$ cat src/rtl/bridge_pkg.sv
// Shared definitions for the Harvard-to-single-bus bridge: FSM state
// encoding, the full-word byte-enable constant and an address helper.
// No ports; imported by harvard_bus_bridge.
package bridge_pkg;

  typedef enum logic [2:0] {
    RESET_HOLD = 3'd0,
    IDLE       = 3'd1,
    IFETCH     = 3'd2,
    DREAD      = 3'd3,
    DWRITE     = 3'd4,
    STEP       = 3'd5,
    HALT       = 3'd6
  } state_e;

  // Every bus access is a full word; the CPU handles partial stores itself.
  localparam logic [3:0] BYTE_EN_ALL = 4'hF;

  // Word-align a byte address (drop the two byte-offset bits).
  function automatic logic [31:0] word_align(input logic [31:0] a);
    return a & 32'hFFFF_FFFC;
  endfunction

endpackage

$ cat src/rtl/reset_sync.sv
// Reset synchroniser: asserts asynchronously, deasserts after two clk edges.
// Latency: 2 cycles on deassertion, 0 on assertion. No backpressure.
// Ports: clk, rst_async_n (raw active-low reset), rst_sync_n (synchronised).
module reset_sync (
  input  logic clk,
  input  logic rst_async_n,
  output logic rst_sync_n
);

  logic [1:0] sync_q;

  always_ff @(posedge clk or negedge rst_async_n) begin
    if (!rst_async_n) begin
      sync_q <= 2'b00;
    end else begin
      sync_q <= {sync_q[0], 1'b1};
    end
  end

  assign rst_sync_n = sync_q[1];

endmodule

$ cat src/rtl/harvard_bus_bridge.sv
// Bridges a Harvard CPU (separate instr/data ports) onto one word-wide bus,
// stepping the CPU one clock at a time via cpu_clk_enable.
// Latency: instruction hit with no data access steps the CPU every 2 cycles.
// Backpressure: waitrequest holds the current access (bus outputs frozen),
// clk_enable low freezes FSM, latches and counters.
// Ports: clk/reset/clk_enable; CPU side instr_*, data_*, cpu_*; bus side
// address/read/write/writedata/byteenable out, waitrequest/readdata in.
module harvard_bus_bridge
  import bridge_pkg::*;
#(
  parameter int RST_HOLD = 2
) (
  input  logic        clk,
  input  logic        reset,
  input  logic        clk_enable,
  // CPU side
  input  logic [31:0] instr_address,
  input  logic [31:0] data_address,
  input  logic        data_read,
  input  logic        data_write,
  input  logic [31:0] data_writedata,
  input  logic        cpu_active,
  output logic [31:0] instr_readdata,
  output logic [31:0] data_readdata,
  output logic        cpu_clk_enable,
  output logic        cpu_reset,
  // Bus side
  output logic [31:0] address,
  output logic        read,
  output logic        write,
  output logic [31:0] writedata,
  output logic [3:0]  byteenable,
  input  logic        waitrequest,
  input  logic [31:0] readdata
);

  localparam logic [7:0] HOLD_CNT = 8'(RST_HOLD);

  logic rst_n;

  reset_sync u_reset_sync (
    .clk        (clk),
    .rst_async_n(reset),
    .rst_sync_n (rst_n)
  );

  state_e      state_q,     state_d;
  logic [7:0]  hold_cnt_q,  hold_cnt_d;
  logic [31:0] address_q,   address_d;
  logic        read_q,      read_d;
  logic        write_q,     write_d;
  logic [31:0] writedata_q, writedata_d;
  logic [31:0] instr_dat_q, instr_dat_d;
  logic [31:0] instr_tag_q, instr_tag_d;
  logic        instr_vld_q, instr_vld_d;
  logic [31:0] data_dat_q,  data_dat_d;
  logic        data_vld_q,  data_vld_d;

  // The synchronised reset asserts asynchronously, so a reset mid-transfer
  // drops read/write at once; only its release is delayed.
  always_ff @(posedge clk or negedge rst_n) begin
    if (!rst_n) begin
      state_q     <= RESET_HOLD;
      hold_cnt_q  <= 8'd0;
      address_q   <= 32'd0;
      read_q      <= 1'b0;
      write_q     <= 1'b0;
      writedata_q <= 32'd0;
      instr_dat_q <= 32'd0;
      instr_tag_q <= 32'd0;
      instr_vld_q <= 1'b0;
      data_dat_q  <= 32'd0;
      data_vld_q  <= 1'b0;
    end else if (clk_enable) begin
      state_q     <= state_d;
      hold_cnt_q  <= hold_cnt_d;
      address_q   <= address_d;
      read_q      <= read_d;
      write_q     <= write_d;
      writedata_q <= writedata_d;
      instr_dat_q <= instr_dat_d;
      instr_tag_q <= instr_tag_d;
      instr_vld_q <= instr_vld_d;
      data_dat_q  <= data_dat_d;
      data_vld_q  <= data_vld_d;
    end
  end

  // Bus strobes are registered and set on entry to an access state, so they
  // line up with state_q and stay put while waitrequest or clk_enable stall.
  always_comb begin
    state_d     = state_q;
    hold_cnt_d  = hold_cnt_q;
    address_d   = address_q;
    read_d      = read_q;
    write_d     = write_q;
    writedata_d = writedata_q;
    instr_dat_d = instr_dat_q;
    instr_tag_d = instr_tag_q;
    instr_vld_d = instr_vld_q;
    data_dat_d  = data_dat_q;
    data_vld_d  = data_vld_q;

    case (state_q)
      RESET_HOLD: begin
        if (hold_cnt_q == HOLD_CNT) begin
          state_d = IDLE;
        end else begin
          hold_cnt_d = hold_cnt_q + 8'd1;
        end
      end
      IDLE: begin
        if (!cpu_active) begin
          state_d = HALT;
        end else if (!instr_vld_q || (instr_tag_q != instr_address)) begin
          state_d   = IFETCH;
          address_d = word_align(instr_address);
          read_d    = 1'b1;
        end else if (data_read && !data_vld_q) begin
          state_d   = DREAD;
          address_d = word_align(data_address);
          read_d    = 1'b1;
        end else if (data_write) begin
          state_d     = DWRITE;
          address_d   = word_align(data_address);
          write_d     = 1'b1;
          writedata_d = data_writedata;
        end else begin
          state_d = STEP;
        end
      end
      IFETCH: begin
        if (!waitrequest) begin
          state_d     = IDLE;
          read_d      = 1'b0;
          instr_dat_d = readdata;
          instr_tag_d = instr_address;
          instr_vld_d = 1'b1;
        end
      end
      DREAD: begin
        if (!waitrequest) begin
          state_d    = IDLE;
          read_d     = 1'b0;
          data_dat_d = readdata;
          data_vld_d = 1'b1;
        end
      end
      DWRITE: begin
        if (!waitrequest) begin
          state_d = STEP;
          write_d = 1'b0;
        end
      end
      STEP: begin
        // A new CPU cycle may issue a different load, so the data word is stale.
        state_d    = IDLE;
        data_vld_d = 1'b0;
      end
      HALT: begin
        state_d = HALT;
      end
      default: begin
        state_d = RESET_HOLD;
      end
    endcase
  end

  assign cpu_reset      = (state_q == RESET_HOLD);
  assign cpu_clk_enable = ((state_q == RESET_HOLD) || (state_q == STEP)) && clk_enable;
  assign address        = address_q;
  assign read           = read_q;
  assign write          = write_q;
  assign writedata      = writedata_q;
  assign byteenable     = BYTE_EN_ALL;
  assign instr_readdata = instr_dat_q;
  assign data_readdata  = data_dat_q;

endmodule
$ cat config.mk
export PLATFORM = ihp-sg13g2
export DESIGN_NAME = harvard_bus_bridge
export DESIGN_NICKNAME = d
export VERILOG_FILES = /design/src/rtl/bridge_pkg.sv /design/src/rtl/reset_sync.sv /design/src/rtl/harvard_bus_bridge.sv
export SDC_FILE = /design/constraint.sdc
export NUM_CORES = 1
export LEC_CHECK = 0
export BUFFER_PORTS_ARGS = -buffer_cell sg13g2_buf_2
export CORE_ASPECT_RATIO = 2
export CORE_MARGIN = 22
export CORE_UTILIZATION = 52
export DETAILED_ROUTE_END_ITERATION = 16
export PLACE_DENSITY = 0.86
export SYNTH_ARGS = -nofsm -noshare
export SYNTH_HDL_FRONTEND = slang
export SYNTH_SLANG_ARGS = --single-unit
$ cat constraint.sdc
create_clock -name clk -period 4.4 [get_ports clk]
set_clock_uncertainty 0.2 [all_clocks]
set_input_delay 0.88 -clock clk [delete_from_list [all_inputs] [get_ports clk]]
set_output_delay 0.88 -clock clk [all_outputs]
set_load 0.01 [all_outputs]
==> results_dict.tcl, run 1 <==
set metrics [dict create \
    postRouteAntennaNets 0 \
    final_max_slew_viol_count 0 \
    synth.avg_cell_area_um2 22.64 \
    crit_path_max_fanout 8 \
    antennaDiodeCount 0 \
    cts_setup_buffers 0 \
    die_h_um 278.2 \
    cp_common_cell "nand4_1" \
    insertion_delay_ns 0.37 \
    drtIter0Drc 253 \
    place_congestion 0.6076 \
    grt_max_degree 17 \
    crit_arrival_ns 2.76 \
    ys_types 32 \
    drv_fanout 1 \
    switching_share_pct 21.51 \
    syn_area_um2 14260 \
    fin_tns_setup_ns 0 \
    tap_cells 0 \
    worst_setup_path_end_kind "flip-flop" \
    hold_viol_final 0 \
    p_comb_share_pct 19.8 \
    cts_resized 0 \
    wl_per_cell_um 32.73 \
    rsz0062_at_grt "no" \
    critPathSlowestCell "nand4_1" \
    final_nets 1110 \
    finalSetupViolCount 0 \
    yosys.cell_count.top_type "dfrbpq_1" \
    routed_wl_mm 32.34 \
    clk_pin_slew_ns 0.03 \
    cts_buffers 49 \
    gr-total-overflow 0 \
    multi_input_area_um2 4794 \
    max-clock-path-buffers 3 \
    io_pins 271 \
    port-buffer-count 262 \
    nFillCells 1194 \
    leakage_nw 687.5 \
    drc 0 \
    vias 5749 \
    rows 61 \
    firstDrtPassIters 4 \
    synth-warning-count 1 \
    area_growth_syn_to_layout_pct 27.87 \
    required_ns 4.45 \
    hpwlAfterDp_mm 25.72 \
    cts_sinks 175 \
    grt_pass1_vias 6014 \
    ys_seq_area_share_pct 60.11 \
    htree_levels 5 \
    ys.flop_type "dfrbpq_1" \
    syn_inst 630 \
    timing.hold.ws_ns 0.09070 \
    cpPeakStageDelay_ns 0.53 \
    max_clock_freq_mhz 368.5 \
    worstMarginPinSlew_ns 0.7404 \
    hold_class "flip-flop to flip-flop" \
    ctsRootBufferMaster "buf_8" \
    final_util_pct 67.81 \
    ir_worst_vdd_mv 4.173 \
    synth.top_cell.area_share_pct 60.11 \
    dieArea_um2 44820 \
    cts_tree "done" \
    grt_use_total_pct 9.625 \
    yosysTopAreaCell "dfrbpq_1" \
    timing.slew.headroom_pct 70.47 \
    critPathKind "primary input to flip-flop" \
    p_int_mw 4.684 \
    grt_pass1_wl_mm 46.95 \
    die_w_um 161.1 \
    cap_viol_max_count 0 \
    antenna_found_initial 0 \
    p_seq_share_pct 53.3 \
    core_region_area_um2 26890 \
    post_drt_via_cell_ratio 5.819 \
    status "finished with violations" \
    fin_crit_ns 2.714 \
    drive_above_1_share_pct 31.78 \
    post-route-period-util_pct 61.68 \
    seq_area_um2 8573 \
    holdBufCountCts 1 \
    synth.area.top_cells "dfrbpq_1, mux2_1, xnor2_1" \
    switchingPower_mw 1.284 \
    synth_seq_cells 175 \
    clockPowerShare_pct 26.9 \
    start_kind "primary input" \
    p_per_area_nw_per_um2 327.2 \
    synth_common_cells "dfrbpq_1, mux2_1, inv_1" \
    start_util_pct 53.03 \
    worstPathCellList "buf_2 > xnor2_1 > nand4_1 > nor3_1 > and4_1 > nand4_1 > buf_1 > mux2_1" \
    violations "fanout limit" \
]
-- cell families after synthesis --
| group | count (synthesis) | synth area share (%) |
|---|---|---|
| DFF | 175 | 60.11 |
| buffers and inverters | 105 | 6.183 |
| muxes | 158 | 20.10 |
| AOI/OAI and AO/OA | 48 | 3.554 |
| and+or+nand+nor | 113 | 6.997 |
| xor gates and xnor gates | 29 | 2.952 |
| other | 2 | 0.1018 |
-- final cells by class --
class / count / share of cell area (%)
Clock buffer: 49 / 8.247
Timing Repair Buffer: 330 / 15.83
Clock inverter: 15 / 0.4477
Inverter: 64 / 1.910
Sequential cell: 175 / 47.01
Tie cell: 7 / 0.2786
Multi-Input combinational cell: 348 / 26.28
-- power by group through the flow --
| stage | Clock, mW | Combinational (mW) | Sequential (mW) |
|---|---|---|---|
| 2_1_floorplan | 0 | 0.560 | 3.26 |
| 3_3_place_gp | 0 | 1.15 | 3.17 |
| 3_5_place_dp | 0 | 1.18 | 3.19 |
| 4_1_cts | 1.62 | 1.19 | 3.19 |
| 5_1_grt | 1.69 | 1.28 | 3.23 |
| 6_report | 1.61 | 1.18 | 3.18 |
-- final timing paths --
kind | start | to | slack, ns | cells after the start
setup / recovery | instr_address[30] | writedata[27]$_DFFE_PN0P_ | 1.69 | 8
hold / removal | address[30]$_DFFE_PN0P_ | address[30]$_DFFE_PN0P_ | 0.09 | 2
setup reg to reg | instr_tag_q[30]$_DFFE_PN0P_ | writedata[27]$_DFFE_PN0P_ | 2.09 | 7
hold reg to reg | address[30]$_DFFE_PN0P_ | address[30]$_DFFE_PN0P_ | 0.09 | 2
max in group asynchronous | u_reset_sync.sync_q[1]$_DFF_PN0_ | address[18]$_DFFE_PN0P_ | 2.58 | 5
min in group asynchronous | u_reset_sync.sync_q[1]$_DFF_PN0_ | data_readdata[6]$_DFFE_PN0P_ | 0.19 | 0
-- routing by layer --
| layer | wire length, um | track usage, % |
|---|---|---|
| Metal2 | 17670 | 25.15 |
| Metal3 | 14160 | 14.48 |
| Metal4 | 499 | 0.1325 |
| Metal5 | 6 | 0 |
-- worst max-delay path: cells and delay by family --
kind,cells,cell delay (ns)
xor gates and xnor gates,1,0.15
muxes,1,0.18
buffers and inverters,2,0.38
and+or+nand+nor,4,1.16
-- sequential cells by signal (all words and copies together), names as in the netlist --
signal               cells
state_q                  3
writedata               32
u_reset_sync.sync_q      2
instr_vld_q              1
hold_cnt_q               8
instr_readdata          32
data_vld_q               1
address                 30
write                    1
data_readdata           32
read                     1
instr_tag_q             32
-- placed cells by master (no fill, tap or decap), types with 4 or more instances in the layout --
master,n
a21oi_1,7
nand3_1,8
inv_1,79
dfrbpq_1,175
xnor2_1,26
buf_8,33
nor2_1,37
a22oi_1,31
buf_16,16
buf_2,262
nor4_1,4
mux2_1,158
nand2b_1,26
nor3_1,7
tiehi,5
nand2_1,10
nand4_1,9
o21ai_1,6
buf_1,66
-- stage by stage --
stage	cell area, um^2	setup slack, ns	instances	power (mW)
final	18240	1.686	988	5.968
after global routing	18240	1.528	988	6.199
after CTS	18240	1.681	988	5.996
after detailed placement	16640	1.289	923	4.374
after global placement	16640	1.284	923	4.323
after floorplan	14300	0.9115	635	3.820
Power figures use the tool's default switching activity.
==> run 2, diff against run 1 <==
--- a/config.mk
+++ b/config.mk
@@ -8,9 +8,9 @@
 export BUFFER_PORTS_ARGS = -buffer_cell sg13g2_buf_2
 export CORE_ASPECT_RATIO = 2
 export CORE_MARGIN = 22
-export CORE_UTILIZATION = 52
+export CORE_UTILIZATION = 47
 export DETAILED_ROUTE_END_ITERATION = 16
-export PLACE_DENSITY = 0.86
+export PLACE_DENSITY = 0.82
 export SYNTH_ARGS = -nofsm -noshare
 export SYNTH_HDL_FRONTEND = slang
 export SYNTH_SLANG_ARGS = --single-unit
==> constraint.sdc (replaced) <==
create_clock -name clk -period 2.31 [get_ports clk]
set_clock_uncertainty 0.2 [all_clocks]
set_input_delay 0.462 -clock clk [delete_from_list [all_inputs] [get_ports clk]]
set_output_delay 0.462 -clock clk [all_outputs]
set_load 0.01 [all_outputs]
==> results_dict.tcl, run 2 (synthesized netlist as in run 1, its figures left out) <==
set metrics [dict create \
    status "finished with violations" \
    violations "fanout limit" \
    cp_common_cell "buf_1" \
    p_per_area_nw_per_um2 617.0 \
    r2r_start "instr_tag_q[28]$_DFFE_PN0P_" \
    wl_per_cell_um 32.20 \
    hold_viol_final 0 \
    timing.slew.headroom_pct 86.05 \
    clockPowerShare_pct 26.8 \
    final_common_cell "buf_2" \
    p_seq_share_pct 53.4 \
    critPathSlowestCell "nor3_1" \
    timing.hold.ws_ns 0.06558 \
    port-buffer-count 262 \
    worstPathCellList "buf_1 > buf_1 > nor3_1 > buf_2" \
    crit_path_max_fanout 8 \
    r2r_end "writedata[3]$_DFFE_PN0P_" \
    worst_setup_path_end_kind "output port" \
    cts_buffers 49 \
    io_pins 271 \
    fin_tns_setup_ns 0 \
    cap_viol_max_count 0 \
    post-place-ws_ns 0.06930 \
    firstDrtPassIters 4 \
    switchingPower_mw 2.429 \
    antenna_found_initial 0 \
    worstMarginPinSlew_ns 0.3498 \
    clk_pin_slew_ns 0.03 \
    ctsRootBufferMaster "buf_8" \
    final_cells 1001 \
    vias 5697 \
    insertion_delay_ns 0.37 \
    hpwlAfterDp_mm 26.05 \
    p_int_mw 8.939 \
    drive_above_1_share_pct 33.47 \
    grt_use_total_pct 8.854 \
    max_clock_freq_mhz 539.3 \
    cts_sinks 175 \
    layout_setup_ws_ns 0.4557 \
    required_ns 1.65 \
    post_drt_via_cell_ratio 5.691 \
    start_util_pct 47.98 \
    ff2ff_setup_slack_ns 0.46 \
    cts_tree "done" \
    die_h_um 290.4 \
    place_congestion 0.5941 \
    grt_pass1_vias 5977 \
    crit_arrival_ns 1.19 \
    switching_share_pct 21.37 \
    rows 64 \
    fin_crit_ns 1.854 \
    finalSetupViolCount 0 \
    core_region_area_um2 29730 \
    cts_setup_buffers 0 \
    htree_levels 5 \
    worst_r2r_path_depth 8 \
    area_growth_syn_to_layout_pct 29.19 \
    critPathKind "flip-flop to output port" \
    start_kind "flip-flop" \
    hold_class "primary input to async pin" \
    grt_max_degree 17 \
    max-clock-path-buffers 3 \
    rsz0062_at_grt "no" \
    gr-total-overflow 0 \
    post-route-period-util_pct 80.27 \
    postRouteAntennaNets 0 \
    drc 0 \
    drv_fanout 1 \
    grt_pass1_wl_mm 46.97 \
    crit_start "state_q[2]$_DFFE_PN0P_" \
    drtIter0Drc 233 \
    tap_cells 0 \
    leakage_nw 853.2 \
    seq_area_um2 8575 \
    antennaDiodeCount 0 \
    cts_resized 0 \
    dpl.cell_count 936 \
    p_comb_share_pct 19.8 \
    cpPeakStageDelay_ns 0.21 \
    routed_wl_mm 32.23 \
    final_cell_mix "buf_2, dfrbpq_1, mux2_1" \
    dieArea_um2 48540 \
    nFillCells 1449 \
    multi_input_area_um2 4794 \
    ir_worst_vdd_mv 9.305 \
    holdBufCountCts 1 \
    die_w_um 167.2 \
    final_max_slew_viol_count 0 \
    final_nets 1123 \
]
-- run 2: cell count changes in the layout (fill, tap and decap cells not counted), sizes merged --
cell / delta
buf: +13
-- run 2: routing by layer --
metal	up-vias	global-route usage [%]	wire [um]
Metal4	0	0	454
Metal2	2610	22.75	17540
Metal1	2996	-	-
Metal5	-	0	0
Metal3	91	13.68	14240
-- run 2: area by class of cell --
type                    instances  share of cell area (%)
tie cells                       7                  0.2757
clock buffers                  49                   8.163
repair buffers                343                   16.68
multi-input cells             348                   26.01
clock inverters                15                  0.4431
inverters                      64                   1.891
flip-flops and latches        175                   46.53
-- run 2: power groups by stage --
| stage | combinational, mW | sequential [mW] | clock [mW] |
|---|---|---|---|
| finish | 2.25 | 6.07 | 3.05 |
| detailed placement | 2.26 | 6.09 | 0 |
| CTS | 2.28 | 6.07 | 3.08 |
| global route | 2.44 | 6.16 | 3.22 |
| floorplan | 1.07 | 6.18 | 0 |
| global placement | 2.21 | 6.05 | 0 |
-- run 2: through the flow --
step	area, um^2	total power, mW	util, %
global placement	16820	8.262	56.60
floorplan	14300	7.250	-
CTS	18430	11.43	61.99
finish	18430	11.37	61.99
global route	18430	11.82	61.99
detailed placement	16820	8.356	56.60
-- run 2: critical path: cells and delay by family, from the launching register on --
kind	cells	cell delay [ns]
simple gates	1	0.21
flops	1	0.17
buf+inv	3	0.45
-- run 2: worst max-delay path by stage --
stage / cells past startpoint / to / slack, ns
global placement: 9 / writedata[28]$_DFFE_PN0P_ / 0.12
finish: 4 / cpu_reset / 0.46
global route: 8 / writedata[3]$_DFFE_PN0P_ / 0.34
floorplan: 0 / address[10]$_DFFE_PN0P_ / 0.25
CTS: 8 / writedata[3]$_DFFE_PN0P_ / 0.42
detailed placement: 9 / writedata[3]$_DFFE_PN0P_ / 0.07
==> run 3, diff against run 2 <==
--- a/config.mk
+++ b/config.mk
@@ -5,12 +5,13 @@
 export SDC_FILE = /design/constraint.sdc
 export NUM_CORES = 1
 export LEC_CHECK = 0
+export ABC_AREA = 1
 export BUFFER_PORTS_ARGS = -buffer_cell sg13g2_buf_2
 export CORE_ASPECT_RATIO = 2
 export CORE_MARGIN = 22
-export CORE_UTILIZATION = 47
+export CORE_UTILIZATION = 48
 export DETAILED_ROUTE_END_ITERATION = 16
-export PLACE_DENSITY = 0.82
+export PLACE_DENSITY = 0.83
 export SYNTH_ARGS = -nofsm -noshare
 export SYNTH_HDL_FRONTEND = slang
 export SYNTH_SLANG_ARGS = --single-unit
==> constraint.sdc (replaced) <==
create_clock -name clk -period 1.6 [get_ports clk]
set_clock_uncertainty 0.2 [all_clocks]
set_input_delay 0.32 -clock clk [delete_from_list [all_inputs] [get_ports clk]]
set_output_delay 0.32 -clock clk [all_outputs]
set_load 0.01 [all_outputs]
==> results_dict.tcl, run 3 <==
set metrics [dict create \
    layout_setup_ws_ns -0.1332 \
    syn_inst 1026 \
    hold_viol_final 0 \
    grt_max_degree 17 \
    wl_per_cell_um 29.48 \
    ir_worst_vdd_mv 12.55 \
    drtIter0Drc 851 \
    firstDrtPassIters 5 \
    vias 9766 \
    tap_cells 0 \
    cts_buffers 49 \
    drc 0 \
    violations "fanout limit, setup timing" \
    hold_class "primary input to flip-flop" \
    syn_area_um2 15330 \
    htree_levels 5 \
    gr-total-overflow 0 \
    synth.top_cell.area_share_pct 55.93 \
    place_congestion 0.6109 \
    drive_above_1_share_pct 29.22 \
    dieArea_um2 50550 \
    grt_pass1_wl_mm 69.10 \
    postRouteAntennaNets 0 \
    yosys.cell_count.top_type "nand2_1" \
    fin_tns_setup_ns -5.611 \
    insertion_delay_ns 0.38 \
    critPathKind "flip-flop to flip-flop" \
    cts_tree "done" \
    nFillCells 1250 \
    max_clock_freq_mhz 577.0 \
    ys.flop_type "dfrbpq_1" \
    cap_viol_max_count 0 \
    final_common_cell "nand2_1" \
    area_growth_syn_to_layout_pct 53.42 \
    ys_seq_area_share_pct 55.93 \
    start_kind "flip-flop" \
    final_nets 1782 \
    die_w_um 170.4 \
    place_area_um2 19550 \
    crit_arrival_ns 1.78 \
    routed_wl_mm 48.95 \
    max-clock-path-buffers 3 \
    grt_pass1_vias 9209 \
    p_per_area_nw_per_um2 465.2 \
    start_util_pct 48.67 \
    clk_pin_slew_ns 0.03 \
    io_pins 271 \
    drv_fanout 1 \
    status "finished with violations" \
    antenna_found_initial 0 \
    fin_crit_ns 1.733 \
    post_drt_via_cell_ratio 5.883 \
    crit_path_max_fanout 6 \
    dpl.cell_count 1471 \
    yosysTopAreaCell "dfrbpq_1" \
    required_ns 1.65 \
    synth-warning-count 1 \
    ys_types 26 \
    fin_area_um2 23520 \
    antennaDiodeCount 0 \
    worstMarginPinSlew_ns 0.2466 \
    synth.area.top_cells "dfrbpq_1, nand2_1, nand3_1" \
    worst_setup_path_end_kind "flip-flop" \
    rows 66 \
    synth.avg_cell_area_um2 14.94 \
    ctsRootBufferMaster "buf_8" \
    synth_common_cells "nand2_1, dfrbpq_1, nand3_1" \
    finalPower_mw 10.94 \
    core_region_area_um2 31490 \
    leakage_nw 730.1 \
    rsz0062_at_grt "yes" \
    port-buffer-count 262 \
    finalSetupViolCount 65 \
    hpwlAfterDp_mm 33.25 \
    final_cells 1660 \
    final_max_slew_viol_count 0 \
    grt_use_total_pct 12.33 \
    final_cell_mix "nand2_1, buf_2, buf_1" \
    timing.slew.headroom_pct 90.17 \
    post-route-period-util_pct 108.3 \
    cts_sinks 175 \
    die_h_um 296.7 \
    synth_seq_cells 175 \
]
## run 3: cell count changes after synthesis, moves of 27 or more
cell / delta
nand2_1: +346
mux2_1: -150
nand3_1: +100
o21ai_1: +81
buf_1: +34
nor2_1: +30
a22oi_1: -29
inv_1: +27
## run 3: kinds of logic (layout without fill, tap and decap cells)
logic type	after synthesis	count (layout)	share of synthesized area, %
AOI/OAI and AO/OA	98	98	5.847
muxes	8	8	0.9470
and+or+nand+nor	574	574	29.32
xor gates and xnor gates	18	18	1.705
DFF	175	175	55.93
buffers and inverters	151	780	6.155
other	2	7	0.09470
## run 3: final timing paths
kind                       cells after the start                               end                              from  slack (ns)
setup reg to reg                              12            address[3]$_DFFE_PN0P_       instr_tag_q[10]$_DFFE_PN0P_       -0.13
max in group asynchronous                      3     instr_readdata[9]$_DFFE_PN0P_  u_reset_sync.sync_q[1]$_DFF_PN0_        0.46
hold / removal                                 4        instr_tag_q[5]$_DFFE_PN0P_                  instr_address[5]        0.02
min in group asynchronous                      2  u_reset_sync.sync_q[1]$_DFF_PN0_                             reset        0.28
hold reg to reg                                1         hold_cnt_q[1]$_DFFE_PN0P_         hold_cnt_q[1]$_DFFE_PN0P_        0.09
setup / recovery                              12            address[3]$_DFFE_PN0P_       instr_tag_q[10]$_DFFE_PN0P_       -0.13
## run 3: critical path, stage by stage (launching register included)
cell and delay, ns:
dfrbpq_1 0.21, inv_1 0.08, nand2_1 0.08, nand2_1 0.06, nor2_1 0.06, nand3_1 0.11, nor3_2 0.18, nand4_1 0.17
buf_1 0.13, buf_8 0.10, buf_2 0.10, nand3_1 0.07, nand2_2 0.07
## run 3: per-stage QoR
step	worst slack (ns)	utilization, %	hold slack (ns)
floorplan	-0.4644	-	-0.01643
CTS	-0.08792	72.83	0.00001127
global route	-0.2419	74.67	0.004638
finish	-0.1332	74.67	0.02064
global placement	-0.4550	62.08	-0.01273
detailed placement	-0.4977	62.08	-0.009475
## run 3: final cells by class
| cell class | instances | area, um^2 | area share [%] |
|---|---|---|---|
| Tie cell | 7 | 50.80 | 0.2160 |
| Multi-Input combinational cell | 698 | 6091 | 25.90 |
| Timing Repair Buffer | 625 | 6668 | 28.35 |
| Inverter | 91 | 518.9 | 2.207 |
| Sequential cell | 175 | 8602 | 36.58 |
| Clock buffer | 49 | 1504 | 6.396 |
| Clock inverter | 15 | 81.65 | 0.3472 |
## run 3: layer usage
| metal | track usage [%] | vias to the layer above | wire [um] |
|---|---|---|---|
| Metal1 | - | 4649 | - |
| Metal5 | 0 | - | 12 |
| Metal2 | 32.86 | 4545 | 25380 |
| Metal3 | 17.01 | 566 | 19440 |
| Metal4 | 1.256 | 6 | 4113 |
## run 3: what timing repair did
action | in CTS | in global routing
endpoints found under the setup margin | 65 | 69
resized for setup | 49 | 83
hold endpoints to repair | 127 | 3
hold buffers | 95 | 3
pin swaps | 14 | 29
setup buffers | 9 | 21
cloned | 0 | 0
## run 3: power by group
part,internal (mW),switching [mW]
Clock,3.00,1.50
Combinational,0.297,0.254
Sequential,5.89,0.00435
